<file path="config.mk">
export PLATFORM = ihp-sg13g2
export DESIGN_NAME = wb_rr_arbiter
export DESIGN_NICKNAME = d
export VERILOG_FILES = /design/src/rtl/wb_rr_arbiter.sv
export SDC_FILE = /design/constraint.sdc
export NUM_CORES = 1
export LEC_CHECK = 0
export BUFFER_PORTS_ARGS = -buffer_cell sg13g2_buf_4
export CAP_MARGIN = 20
export CORE_ASPECT_RATIO = 0.5
export CORE_UTILIZATION = 33
export DETAILED_ROUTE_END_ITERATION = 7
export GPL_TIMING_DRIVEN = 1
export MAX_ROUTING_LAYER = Metal4
export PLACE_DENSITY = 0.87
export SLEW_MARGIN = 10
export SYNTH_ARGS = -nofsm -noshare
export SYNTH_HDL_FRONTEND = slang
export SYNTH_SLANG_ARGS = --single-unit
</file>
<file path="constraint.sdc">
create_clock -name sys_clk -period 1.1 [get_ports sys_clk]
set_input_delay 0.11 -clock sys_clk [delete_from_list [all_inputs] [get_ports sys_clk]]
set_output_delay 0.11 -clock sys_clk [all_outputs]
set_load 0.01 [all_outputs]
</file>
<file path="src/rtl/wb_rr_arbiter.sv">
// ---------------------------------------------------------------------------
// wb_rr_arbiter
//
// Wishbone round-robin arbiter sharing one slave port among MASTER_COUNT
// masters. A master owns the bus for its whole cyc period. Priority rotates
// to the master after the last owner. A per-transfer watchdog aborts a
// stalled slave by returning a single-cycle err to the owner. The owner is
// then held off the slave until it drops cyc.
//
// Ports:
//   sys_clk, sys_rst       clock, synchronous active-high reset
//   master_cyc/stb/we      per-master Wishbone controls
//   master_tag/sel/adr     per-master cycle tag, byte selects, address
//   master_mosi            per-master write data
//   master_miso            per-master read data (owner only, else 0)
//   master_ack/err         per-master terminations (owner only, else 0)
//   slave_cyc/stb/we/tag/sel/adr/mosi   request mux toward the shared slave
//   slave_miso/ack/err     response from the shared slave
//   grant                  one-hot current owner (0 while idle)
// ---------------------------------------------------------------------------
module wb_rr_arbiter #(
    parameter int DATA_WIDTH   = 32,
    parameter int ADDR_WIDTH   = 32,
    parameter int MASTER_COUNT = 4,
    parameter int TIMEOUT      = 255
) (
    input  logic                                     sys_clk,
    input  logic                                     sys_rst,
    input  logic [MASTER_COUNT-1:0]                  master_cyc,
    input  logic [MASTER_COUNT-1:0]                  master_stb,
    input  logic [MASTER_COUNT-1:0]                  master_we,
    input  logic [MASTER_COUNT-1:0][2:0]             master_tag,
    input  logic [MASTER_COUNT-1:0][DATA_WIDTH/8-1:0] master_sel,
    input  logic [MASTER_COUNT-1:0][ADDR_WIDTH-1:0]  master_adr,
    input  logic [MASTER_COUNT-1:0][DATA_WIDTH-1:0]  master_mosi,
    output logic [MASTER_COUNT-1:0][DATA_WIDTH-1:0]  master_miso,
    output logic [MASTER_COUNT-1:0]                  master_ack,
    output logic [MASTER_COUNT-1:0]                  master_err,
    output logic                                     slave_cyc,
    output logic                                     slave_stb,
    output logic                                     slave_we,
    output logic [2:0]                               slave_tag,
    output logic [DATA_WIDTH/8-1:0]                  slave_sel,
    output logic [ADDR_WIDTH-1:0]                    slave_adr,
    output logic [DATA_WIDTH-1:0]                    slave_mosi,
    input  logic [DATA_WIDTH-1:0]                    slave_miso,
    input  logic                                     slave_ack,
    input  logic                                     slave_err,
    output logic [MASTER_COUNT-1:0]                  grant
);

    localparam int OWNER_WIDTH = (MASTER_COUNT > 1) ? $clog2(MASTER_COUNT) : 1;
    localparam int WDOG_WIDTH  = (TIMEOUT > 0) ? $clog2(TIMEOUT + 1) : 1;
    localparam bit WDOG_ENABLE = (TIMEOUT != 0);
    localparam logic [WDOG_WIDTH-1:0]  WDOG_LAST = WDOG_WIDTH'(TIMEOUT - 1);
    localparam logic [OWNER_WIDTH-1:0] OWNER_MAX = OWNER_WIDTH'(MASTER_COUNT - 1);

    typedef enum logic [1:0] {
        ST_IDLE  = 2'd0,
        ST_OWN   = 2'd1,
        ST_ABORT = 2'd2,
        ST_DRAIN = 2'd3
    } state_t;

    state_t                   state_r;
    logic [OWNER_WIDTH-1:0]   owner_r;
    logic [OWNER_WIDTH-1:0]   ptr_r;
    logic [WDOG_WIDTH-1:0]    wdog_r;
    logic [MASTER_COUNT-1:0]  grant_r;

    logic [OWNER_WIDTH-1:0]   scan_s;
    logic [OWNER_WIDTH-1:0]   pick_idx_s;
    logic                     pick_valid_s;
    logic [OWNER_WIDTH-1:0]   next_ptr_s;
    logic                     stall_s;
    logic                     abort_now_s;

    // Increment modulo MASTER_COUNT; explicit wrap keeps non-power-of-two counts correct.
    function automatic logic [OWNER_WIDTH-1:0] wrap_inc(input logic [OWNER_WIDTH-1:0] idx);
        logic [OWNER_WIDTH-1:0] res;
        if (idx == OWNER_MAX) begin
            res = '0;
        end else begin
            res = idx + OWNER_WIDTH'(1);
        end
        return res;
    endfunction

    function automatic logic [MASTER_COUNT-1:0] owner_onehot(input logic [OWNER_WIDTH-1:0] idx);
        logic [MASTER_COUNT-1:0] vec;
        vec      = '0;
        vec[idx] = 1'b1;
        return vec;
    endfunction

    // Rotating-priority search: first requester at ptr, ptr+1, ... wrapping.
    always_comb begin
        pick_valid_s = 1'b0;
        pick_idx_s   = '0;
        scan_s       = ptr_r;
        for (int i = 0; i < MASTER_COUNT; i++) begin
            if (!pick_valid_s && master_cyc[scan_s]) begin
                pick_valid_s = 1'b1;
                pick_idx_s   = scan_s;
            end else begin
                pick_valid_s = pick_valid_s;
            end
            scan_s = wrap_inc(scan_s);
        end
    end

    // Next priority pointer and watchdog stall / abort qualification.
    always_comb begin
        next_ptr_s  = wrap_inc(owner_r);
        stall_s     = (state_r == ST_OWN) && master_stb[owner_r] && !slave_ack && !slave_err;
        abort_now_s = WDOG_ENABLE && stall_s && (wdog_r == WDOG_LAST);
    end

    // Arbitration FSM with owner, rotation pointer, watchdog and grant registers.
    always_ff @(posedge sys_clk) begin
        if (sys_rst) begin
            state_r <= ST_IDLE;
            owner_r <= '0;
            ptr_r   <= '0;
            wdog_r  <= '0;
            grant_r <= '0;
        end else begin
            case (state_r)
                ST_IDLE: begin
                    wdog_r <= '0;
                    if (pick_valid_s) begin
                        state_r <= ST_OWN;
                        owner_r <= pick_idx_s;
                        grant_r <= owner_onehot(pick_idx_s);
                    end
                end
                ST_OWN: begin
                    // Release has priority over an abort on the threshold cycle.
                    if (!master_cyc[owner_r]) begin
                        state_r <= ST_IDLE;
                        ptr_r   <= next_ptr_s;
                        wdog_r  <= '0;
                        grant_r <= '0;
                    end else if (abort_now_s) begin
                        state_r <= ST_ABORT;
                        wdog_r  <= '0;
                    end else if (WDOG_ENABLE && stall_s) begin
                        wdog_r  <= wdog_r + WDOG_WIDTH'(1);
                    end else begin
                        wdog_r  <= '0;
                    end
                end
                ST_ABORT: begin
                    state_r <= ST_DRAIN;
                end
                ST_DRAIN: begin
                    if (!master_cyc[owner_r]) begin
                        state_r <= ST_IDLE;
                        ptr_r   <= next_ptr_s;
                        grant_r <= '0;
                    end
                end
                default: begin
                    state_r <= ST_IDLE;
                    grant_r <= '0;
                    wdog_r  <= '0;
                end
            endcase
        end
    end

    // Request mux toward the slave and response demux toward the owner.
    always_comb begin
        slave_cyc   = 1'b0;
        slave_stb   = 1'b0;
        slave_we    = 1'b0;
        slave_tag   = 3'b000;
        slave_sel   = '0;
        slave_adr   = '0;
        slave_mosi  = '0;
        master_miso = '0;
        master_ack  = '0;
        master_err  = '0;
        case (state_r)
            ST_OWN: begin
                slave_cyc            = master_cyc[owner_r];
                slave_stb            = master_stb[owner_r];
                slave_we             = master_we[owner_r];
                slave_tag            = master_tag[owner_r];
                slave_sel            = master_sel[owner_r];
                slave_adr            = master_adr[owner_r];
                slave_mosi           = master_mosi[owner_r];
                master_miso[owner_r] = slave_miso;
                master_ack[owner_r]  = slave_ack;
                master_err[owner_r]  = slave_err;
            end
            ST_ABORT: begin
                master_err[owner_r] = 1'b1;
            end
            ST_IDLE: begin
                master_err = '0;
            end
            ST_DRAIN: begin
                master_err = '0;
            end
            default: begin
                master_err = '0;
            end
        endcase
    end

    assign grant = grant_r;

endmodule

</file>
<file path="ihp-sg13g2_excerpts/config.mk">
# Excerpt of ihp-sg13g2/config.mk
# The design's config.mk overrides what is set with ?=.
export DONT_USE_CELLS += \
sg13g2_lgcp_1 \
sg13g2_sighold \
sg13g2_slgcp_1 \
sg13g2_dfrbp_2
export IO_PLACER_V ?= Metal2
export IO_PLACER_H ?= Metal3
export MIN_ROUTING_LAYER    ?= Metal2
export MAX_ROUTING_LAYER    ?= Metal5
</file>
<file path="ihp-sg13g2_excerpts/tech.lef">
# Excerpt of ihp-sg13g2/lef/sg13g2_tech.lef
LAYER Metal1
  TYPE ROUTING ;
  DIRECTION HORIZONTAL ;
  PITCH 0.42 ;
  WIDTH 0.16 ;
END Metal1
LAYER Metal2
  TYPE ROUTING ;
  DIRECTION VERTICAL ;
  PITCH 0.48 ;
  WIDTH 0.20 ;
END Metal2
LAYER Metal3
  TYPE ROUTING ;
  DIRECTION HORIZONTAL ;
  PITCH 0.42 ;
  WIDTH 0.20 ;
END Metal3
LAYER Metal4
  TYPE ROUTING ;
  DIRECTION VERTICAL ;
  PITCH 0.48 ;
  WIDTH 0.20 ;
END Metal4
LAYER Metal5
  TYPE ROUTING ;
  DIRECTION HORIZONTAL ;
  PITCH 0.42 ;
  WIDTH 0.20 ;
END Metal5
# Excerpt of ihp-sg13g2/lef/sg13g2_stdcell.lef
SITE CoreSite
  CLASS CORE ;
  SIZE 0.48 BY 3.78 ;
END CoreSite
</file>
<file path="ihp-sg13g2_excerpts/setRC.tcl">
# Excerpt of ihp-sg13g2/setRC.tcl
# kohm/um and pF/um, for estimates until the routed wires are extracted.
set_layer_rc -layer Metal2 -resistance 2.53519E-03 -capacitance 1.69121E-04
set_layer_rc -layer Metal3 -resistance 1.54329E-03 -capacitance 1.82832E-04
set_layer_rc -layer Metal4 -resistance 6.31424E-04 -capacitance 1.66454E-04
set_layer_rc -layer Metal5 -resistance 6.84051E-04 -capacitance 8.57431E-05
set_wire_rc -signal -resistance 2.07259E-03 -capacitance 1.73072E-04
set_wire_rc -clock -resistance 2.48603E-03 -capacitance 1.44812E-04
</file>
<file path="ihp-sg13g2_excerpts/cells.lib">
/* Excerpt of the cell library that the flow read, with its values unchanged. Cells: for some kinds
   of gate, the type with the most instances after synthesis (run 1). It also covers part of the
   worst setup path after synthesis (run 1). Delay tables are given for some arcs of that path.
   Where several tables fit an arc's edges, the slowest sets its delay; tables that set no delay on
   this path are left out. Everything else is left out. */
/* ihp-sg13g2/lib/sg13g2_stdcell_typ_1p20V_25C.lib */
library (sg13g2_stdcell_typ_1p20V_25C) {
  delay_model : table_lookup;
  capacitive_load_unit (1,pf);
  leakage_power_unit : "1pW";
  time_unit : "1ns";
  voltage_unit : "1V";
  input_threshold_pct_fall : 50;
  input_threshold_pct_rise : 50;
  nom_temperature : 25;
  nom_voltage : 1.2;
  output_threshold_pct_fall : 50;
  output_threshold_pct_rise : 50;
  slew_lower_threshold_pct_fall : 20;
  slew_lower_threshold_pct_rise : 20;
  slew_upper_threshold_pct_fall : 80;
  slew_upper_threshold_pct_rise : 80;
  operating_conditions (sg13g2_stdcell_typ_1p20V_25C) {
    process : 1;
    temperature : 25;
    voltage : 1.2;
  }
  lu_table_template (TIMING_DELAY_7x7ds1) {
    variable_1 : input_net_transition;
    variable_2 : total_output_net_capacitance;
  }
  cell (sg13g2_and2_1) {
    area : 9.072;
    cell_leakage_power : 137.61;
    pin (X) {
      direction : "output";
      function : "(A*B)";
      max_capacitance : 0.3;
    }
    pin (A) {
      direction : "input";
      capacitance : 0.00254256;
      rise_capacitance : 0.00254437;
      fall_capacitance : 0.00254074;
    }
    pin (B) {
      direction : "input";
      capacitance : 0.00253612;
      rise_capacitance : 0.0025895;
      fall_capacitance : 0.00248274;
    }
  }
  cell (sg13g2_dfrbpq_1) {
    area : 48.9888;
    pin (Q) {
      direction : "output";
      function : "IQ";
      max_capacitance : 0.3;
      timing () {
        related_pin : "CLK";
        timing_sense : non_unate;
        timing_type : rising_edge;
        cell_rise (TIMING_DELAY_7x7ds1) {
          index_1 ("0.0186, 0.0966, 0.174, 0.3294, 0.6408, 1.263, 2.5074");
          index_2 ("0.001, 0.0234, 0.039, 0.0648, 0.108, 0.18, 0.3");
          values ( \
            "0.156312, 0.221556, 0.264872, 0.336742, 0.456284, 0.655461, 0.98727", \
            "0.193883, 0.259702, 0.303134, 0.374646, 0.494267, 0.693571, 1.02603", \
            "0.219552, 0.28525, 0.328671, 0.400172, 0.519756, 0.718981, 1.05283", \
            "0.258003, 0.323679, 0.367198, 0.438686, 0.558207, 0.75734, 1.0894", \
            "0.313349, 0.378983, 0.422406, 0.494019, 0.613563, 0.812697, 1.14462", \
            "0.389671, 0.455303, 0.498808, 0.570266, 0.689911, 0.889149, 1.22102", \
            "0.492522, 0.55849, 0.601935, 0.673454, 0.793027, 0.992345, 1.32417" \
          );
        }
      }
    }
    pin (CLK) {
      direction : "input";
      capacitance : 0.00276968;
      rise_capacitance : 0.00296935;
      fall_capacitance : 0.00253673;
    }
    pin (D) {
      direction : "input";
      capacitance : 0.00141962;
      rise_capacitance : 0.00140953;
      fall_capacitance : 0.00142972;
    }
    pin (RESET_B) {
      direction : "input";
      capacitance : 0.00508666;
      rise_capacitance : 0.00509659;
      fall_capacitance : 0.00507838;
    }
    ff (IQ,IQN) {
      clear : "RESET_B'";
      clocked_on : "CLK";
      next_state : "D";
    }
  }
  cell (sg13g2_mux4_1) {
    area : 38.1024;
    cell_leakage_power : 464.975;
    pin (X) {
      direction : "output";
      function : "(A0*(!S0*!S1))+(A1*(S0*!S1))+(A2*(!S0*S1))+(A3*(S0*S1))";
      max_capacitance : 0.3;
      timing () {
        related_pin : "S0";
        timing_sense : negative_unate;
        timing_type : combinational;
        when : "(A2 * !A3 * S1)";
        cell_fall (TIMING_DELAY_7x7ds1) {
          index_1 ("0.0186, 0.0966, 0.174, 0.3294, 0.6408, 1.263, 2.5074");
          index_2 ("0.001, 0.0234, 0.039, 0.0648, 0.108, 0.18, 0.3");
          values ( \
            "0.194835, 0.275779, 0.316005, 0.376246, 0.473544, 0.633285, 0.898353", \
            "0.234428, 0.315231, 0.355565, 0.416041, 0.513167, 0.672991, 0.938279", \
            "0.259685, 0.3404, 0.380296, 0.440952, 0.538142, 0.697789, 0.963171", \
            "0.296848, 0.377372, 0.417106, 0.477745, 0.574825, 0.734406, 0.999884", \
            "0.352369, 0.433161, 0.472763, 0.533236, 0.630368, 0.789764, 1.05485", \
            "0.432988, 0.514317, 0.554269, 0.61458, 0.711835, 0.871289, 1.13639", \
            "0.545097, 0.628162, 0.66899, 0.729649, 0.827378, 0.987331, 1.25271" \
          );
        }
      }
    }
    pin (A0) {
      direction : "input";
      capacitance : 0.0027824;
      rise_capacitance : 0.00282588;
      fall_capacitance : 0.00273892;
    }
    pin (A1) {
      direction : "input";
      capacitance : 0.00275974;
      rise_capacitance : 0.00280055;
      fall_capacitance : 0.00271894;
    }
    pin (A2) {
      direction : "input";
      capacitance : 0.00278105;
      rise_capacitance : 0.0028228;
      fall_capacitance : 0.0027393;
    }
    pin (A3) {
      direction : "input";
      capacitance : 0.00284281;
      rise_capacitance : 0.00288339;
      fall_capacitance : 0.00280222;
    }
    pin (S0) {
      direction : "input";
      capacitance : 0.00824878;
      rise_capacitance : 0.00983066;
      fall_capacitance : 0.0066669;
    }
    pin (S1) {
      direction : "input";
      capacitance : 0.00501805;
      rise_capacitance : 0.0050733;
      fall_capacitance : 0.0049628;
    }
  }
  cell (sg13g2_nor2_1) {
    area : 7.2576;
    cell_leakage_power : 82.9235;
    pin (Y) {
      direction : "output";
      function : "!(A+B)";
      max_capacitance : 0.3;
    }
    pin (A) {
      direction : "input";
      capacitance : 0.00304068;
      rise_capacitance : 0.00301218;
      fall_capacitance : 0.00306918;
    }
    pin (B) {
      direction : "input";
      capacitance : 0.00291906;
      rise_capacitance : 0.00299277;
      fall_capacitance : 0.00284534;
    }
  }
}
</file>
---- Cells and area after synthesis (run 1), for the excerpt's cell types ----
instances and area
  cell type                      count  area of all instances (um^2)
  nor2_1                         112    812.9
  and2_1                         110    997.9
  mux4_1                         74     2819.6
  dfrbpq_1                       18     881.8
  types not in the excerpt (28)  168    1527.7
  all cells                      482    7039.8

---- Worst setup path after synthesis (run 1), arc by arc ----
No wires, ideal clock.
start of the path
  path kind ............................... register to output
  clock arrival at the launching flip-flop .. 0.0000 ns
arcs
  cell type  arc     edges       input slew (ns)  load capacitance (pF)  cell delay (ns)  arrival at the output (ns)
  dfrbpq_1   CLK->Q  rise->rise  0.0000           0.0087                 0.1698           0.1698
  buf_8      A->X    rise->rise  0.0467           0.0344                 0.0827           0.2524
  buf_4      A->X    rise->rise  0.0317           0.0625                 0.1282           0.3806
  buf_2      A->X    rise->rise  0.0777           0.0983                 0.2274           0.6080
  mux4_1     S0->X   rise->fall  0.2082           0.0025                 0.2732           0.8812
  and2_1     B->X    fall->fall  0.0397           0.0100                 0.0940           0.9752
end of the path
  arrival time ............................ 0.9752 ns
  required time ........................... 0.9900 ns
  slack ................................... 0.0148 ns

==> results of run 1 <==
[cells in the mapped netlist, types with 2 or more instances]
cell type        instances
sg13g2_buf_2            21
sg13g2_mux4_1           74
sg13g2_a21oi_1          10
sg13g2_xor2_1            2
sg13g2_a21o_1            3
sg13g2_nor2_2            6
sg13g2_nand2_1          43
sg13g2_buf_4             3
sg13g2_o21ai_1           6
sg13g2_nand3b_1          3
sg13g2_nand2b_1          8
sg13g2_and3_1            2
sg13g2_nor2b_1           2
sg13g2_inv_1            10
sg13g2_dfrbpq_1         18
sg13g2_nor4_1            2
sg13g2_or2_1             2
sg13g2_a221oi_1          2
sg13g2_buf_8             2
sg13g2_and2_1          110
sg13g2_nor2_1          112
sg13g2_buf_1            24
sg13g2_xnor2_1           4
sg13g2_nand3_1           5
[logic make-up after synthesis]
family | Yosys count
AOI/OAI and AO/OA | 22
xor gates and xnor gates | 6
buffers and inverters | 60
DFF | 18
muxes | 75
other | 1
and+or+nand+nor | 300
[repair_timing]
action | CTS
setup buffers | 28
endpoints found under the setup margin | 214
resized for setup | 324
pin swaps | 121
hold endpoints to repair | 0
[per-stage QoR]
step           worst slack, ns  cell area (um^2)  TNS, ns  instances  utilization, %
2_1_floorplan           0.0148              7160        0        499               -
3_3_place_gp           -0.0368             15700   -0.143       1096            77.8
3_5_place_dp            -0.160             15700    -6.78       1097            77.8
4_1_cts                -0.0816             18200    -5.92       1130            90.1
==> flow_summary.ini, run 1 <==
[clock_network]
clock_sink_count = 18
clock-root-buffer = sg13g2_buf_8
htreeDepth = 2
postCtsHoldBufs = 0
maximum_buffer_depth_of_the_clock_tree = 2
cts_made_buffers = 5

[synth]
combinational_family_with_the_most_area_after_synthesis = multiplexers
yosys_register_bits = 18
post_synthesis_simple_gate_area_fraction_pct = 35.4
netlist_area_um2 = 7040
synth_cell_types = 32
yosysTopAreaCellShare_pct = 40.1
synth.area.mux_share_pct = 40.3
yosysWarningCount = 1
netlist_instances = 482
synth.top_cells.by_area = sg13g2_mux4_1 (40%), sg13g2_and2_1 (14%), sg13g2_dfrbpq_1 (13%), sg13g2_nor2_1 (12%), sg13g2_nand2_1 (4.4%)
synth-seq-area-share_pct = 12.5
postSynthAreaPerCell_um2 = 14.6
synth_largest_area_cell = sg13g2_mux4_1
synth_compound_gate_area_share_pct = 3.17
synth-xor-area-share_pct = 1.24
yosys_most_used_dff = sg13g2_dfrbpq_1

[timing]
grt_repair_worst_endpoint = master_miso[115]
worstEndpointType = primary output

[grt]
grt_max_degree = 9
initial_antenna_violation_count = 0

[run_status]
failing_step = 5_1_grt
outcome = did not finish
error_line = [ERROR DPL-0033] detailed placement checks failed during check placement.

[place]
port_buffers = 545
place.detailed.hpwl_um = 42600
gp_congestion = 0.772

[floorplan]
ioPinCount = 546
num_rows = 26
die_w_um = 242
chipHeight_um = 138
starting_density_pct = 34.8
==> run 2, diff against run 1 <==
Settings changed: CORE_ASPECT_RATIO 0.5 to not set, CORE_UTILIZATION 33 to 20, MAX_ROUTING_LAYER Metal4 to not set, PLACE_DENSITY 0.87 to not set, PLACE_DENSITY_LB_ADDON set to 0.15.
Clock period 1.1 ns to 1.43 ns, I/O delays scaled along.
==> flow_summary.ini, run 2 <==
[finish]
finish.net_count = 1412
seqCellArea_um2 = 885
final_common_cell = sg13g2_buf_4
n_antenna_cell = 0
multiInputGateArea_um2 = 5640
drive_gt1_share_pct = 54.8
fillers = 2112
largest_register_ff_count = 8
most-common-layout-cells = sg13g2_buf_4 (552), sg13g2_nor2_1 (112), sg13g2_and2_1 (110)
area_growth_syn_to_layout_pct = 121
registers.top_by_ff_count = wdog_r

[clock_network]
clock-root-buffer = sg13g2_buf_8
clock_sink_count = 18
worst_setup_hold_path_clk_slew_ns = 0.02
postCtsHoldBufs = 0
htreeDepth = 2
cts_made_buffers = 5
maximum_buffer_depth_of_the_clock_tree = 2
clock_latency_ns = 0.14
cts_tree = done

[floorplan]
starting_density_pct = 20.3
die_w_um = 223
num_rows = 49
core-area_um2 = 34700
floorplan.die_area_um2 = 49600
ioPinCount = 546
n_tap_cell = 0
chipHeight_um = 223

[timing]
fanout_violations = 0
fmax_mhz = 739
hold_violations = 0
skew_final_ns = 0.00164
hold_ws_ns = 0.139
setup_viol = 0
rsz_0062_raised_after_global_routing = false
report.final.slew_viol_count = 0
setup_tns_ns = 0
fin_crit_ns = 1.35
slew_headroom_pct = 88.5
worst_slew_pin_slew_ns = 0.288
final.period_utilization_pct = 94.7

[worst_setup_path]
reg2reg_to = wdog_r[3]$_SDFFE_PP0P_
cp_top_family = buffers and inverters
worst-path-max-fanout = 8
crit_path_cell_trace = buf_8 > buf_4 > buf_1 > mux4_1 > and2_1 > buf_4
critPathSlowestCell = sg13g2_mux4_1
required_time_of_the_worst_setup_path_ns = 1.29
critPathKind = register to primary output
worst_endpoint_data_arrival_time_ns = 1.21
crit_path_start_kind = register
cpPeakStageDelay_ns = 0.27
regToRegSetupSlack_ns = 0.20
most_frequent_cp_cell = sg13g2_buf_4
rr_startpoint = owner_r[1]$_SDFFE_PP0P_
worstSetupEndpointType = primary output
reg2reg_depth = 6
critPathBufInv = 4

[routing]
post_drt_wl_per_cell_um = 40.1
maxUsedRoutingLayer = Metal5
metal4_length_um = 830
drt-initial-drc-count = 314
drt_pre_antenna_iters = 4
routed-via-count = 5825
avgViaCountPerCell = 5.39
drt.antenna.violating_nets = 0
metal3_length_um = 20100
drc = 0
drt_wl_total_um = 43300
route.layer.metal2.wl_um = 22300

[synth]
postSynthAreaPerCell_um2 = 14.6
synth_most_common_cell = sg13g2_nor2_1
synth-seq-area-share_pct = 12.5
netlist_area_um2 = 7040
synth.top_cells.by_area = sg13g2_mux4_1 (40%), sg13g2_and2_1 (14%), sg13g2_dfrbpq_1 (13%), sg13g2_nor2_1 (12%), sg13g2_nand2_1 (4.4%)
synth_cell_types = 32
netlist_instances = 482
yosys_most_used_dff = sg13g2_dfrbpq_1
yosysWarningCount = 1
yosys-top-cells-count = sg13g2_nor2_1 (112), sg13g2_and2_1 (110), sg13g2_mux4_1 (74)
synth_largest_area_cell = sg13g2_mux4_1
yosys_register_bits = 18
yosysTopAreaCellShare_pct = 40.1

[power_and_ir_drop]
p_per_area_nw_per_um2 = 192
share_clk_of_total_power_pct = 13.4
cellInternalPower_mw = 2.17
power_leakage_nw = 1360
fin_total_pwr_mw = 2.98
p_seq_share_pct = 24.0
comb_power_share_pct = 62.6
switching_share_of_power_pct = 27.3
peakVddDrop_mv = 3.34
power.switching_mw = 0.814

[hold_path]
hold_path_class = input port to register
holdCritStartpoint = sys_rst
timing.hold.worst_path_depth = 2
worstHoldEndpoint = wdog_r[0]$_SDFFE_PP0P_

[flow_run]
max-cap-violations = 0

[run_status]
outcome = complete, no violations

[place]
place.detailed.hpwl_um = 40100
port_buffers = 545
gp_congestion = 0.693

[grt]
initial_antenna_violation_count = 0
grt_usage_pct = 10.6
first_pass_grt_wire_length_um = 56400
grt_max_degree = 9
first_global_vias = 6288
grt_overflow_total = 0
run 2: per-stage QoR:
stage | util [%] | setup WS, ns | cells | cell area [um^2]
5_1_grt | 44.9 | 0.0140 | 1080 | 15600
4_1_cts | 44.9 | 0.00287 | 1080 | 15600
3_3_place_gp | 44.4 | 0.154 | 1070 | 15400
3_5_place_dp | 44.4 | 0.108 | 1070 | 15400
6_report | 44.9 | 0.0760 | 1080 | 15600
2_1_floorplan | - | 0.312 | 499 | 7160
run 2: worst max path at each step:
stage                                       start              end  slack, ns  depth (start not counted)
after floorplan           owner_r[0]$_SDFFE_PP0P_     slave_adr[0]       0.31                          5
after global placement    owner_r[0]$_SDFFE_PP0P_  master_miso[92]       0.15                          6
after detailed placement  owner_r[0]$_SDFFE_PP0P_  master_miso[92]       0.11                          6
after CTS                 owner_r[1]$_SDFFE_PP0P_    slave_mosi[3]      0.003                          6
after global routing      owner_r[0]$_SDFFE_PP0P_   slave_mosi[16]       0.01                          5
final                     owner_r[0]$_SDFFE_PP0P_    slave_adr[26]       0.08                          6
run 2: power groups by stage:
stage	clock network (mW)	registers, mW	logic [mW]
2_1_floorplan	0	0.717	0.784
4_1_cts	0.409	0.716	1.87
5_1_grt	0.431	0.718	1.98
3_5_place_dp	0	0.721	1.86
3_3_place_gp	0	0.720	1.86
6_report	0.400	0.716	1.87
run 2: cells by family after synthesis:
family / count (synthesis) / synth area share (%)
xor gates and xnor gates: 6 / 1.24
AOI/OAI and AO/OA: 22 / 3.17
muxes: 75 / 40.3
and+or+nand+nor: 300 / 35.4
DFF: 18 / 12.5
other: 1 / 0.103
buffers and inverters: 60 / 7.24
run 2: area by class of cell:
class / instances / share of cell area [%]
Timing Repair Buffer: 624 / 56.0
Multi-Input combinational cell: 403 / 36.3
Sequential cell: 18 / 5.69
Tie cell: 18 / 0.839
Clock buffer: 5 / 0.758
Inverter: 10 / 0.350
Clock inverter: 2 / 0.0699
run 2: timing repair:
item,4_1_cts,5_1_grt
gates resized for setup,3,3
cloned,0,0
endpoints found under the setup margin,41,68
setup buffers,3,0
run 2: routing by layer:
| layer | global-route usage, % | up-vias |
|---|---|---|
| Metal1 | - | 2935 |
| Metal2 | 25.5 | 2784 |
| Metal3 | 17.7 | 98 |
| Metal4 | 0.186 | 8 |
| Metal5 | 0 | - |
Power figures use the tool's default switching activity.
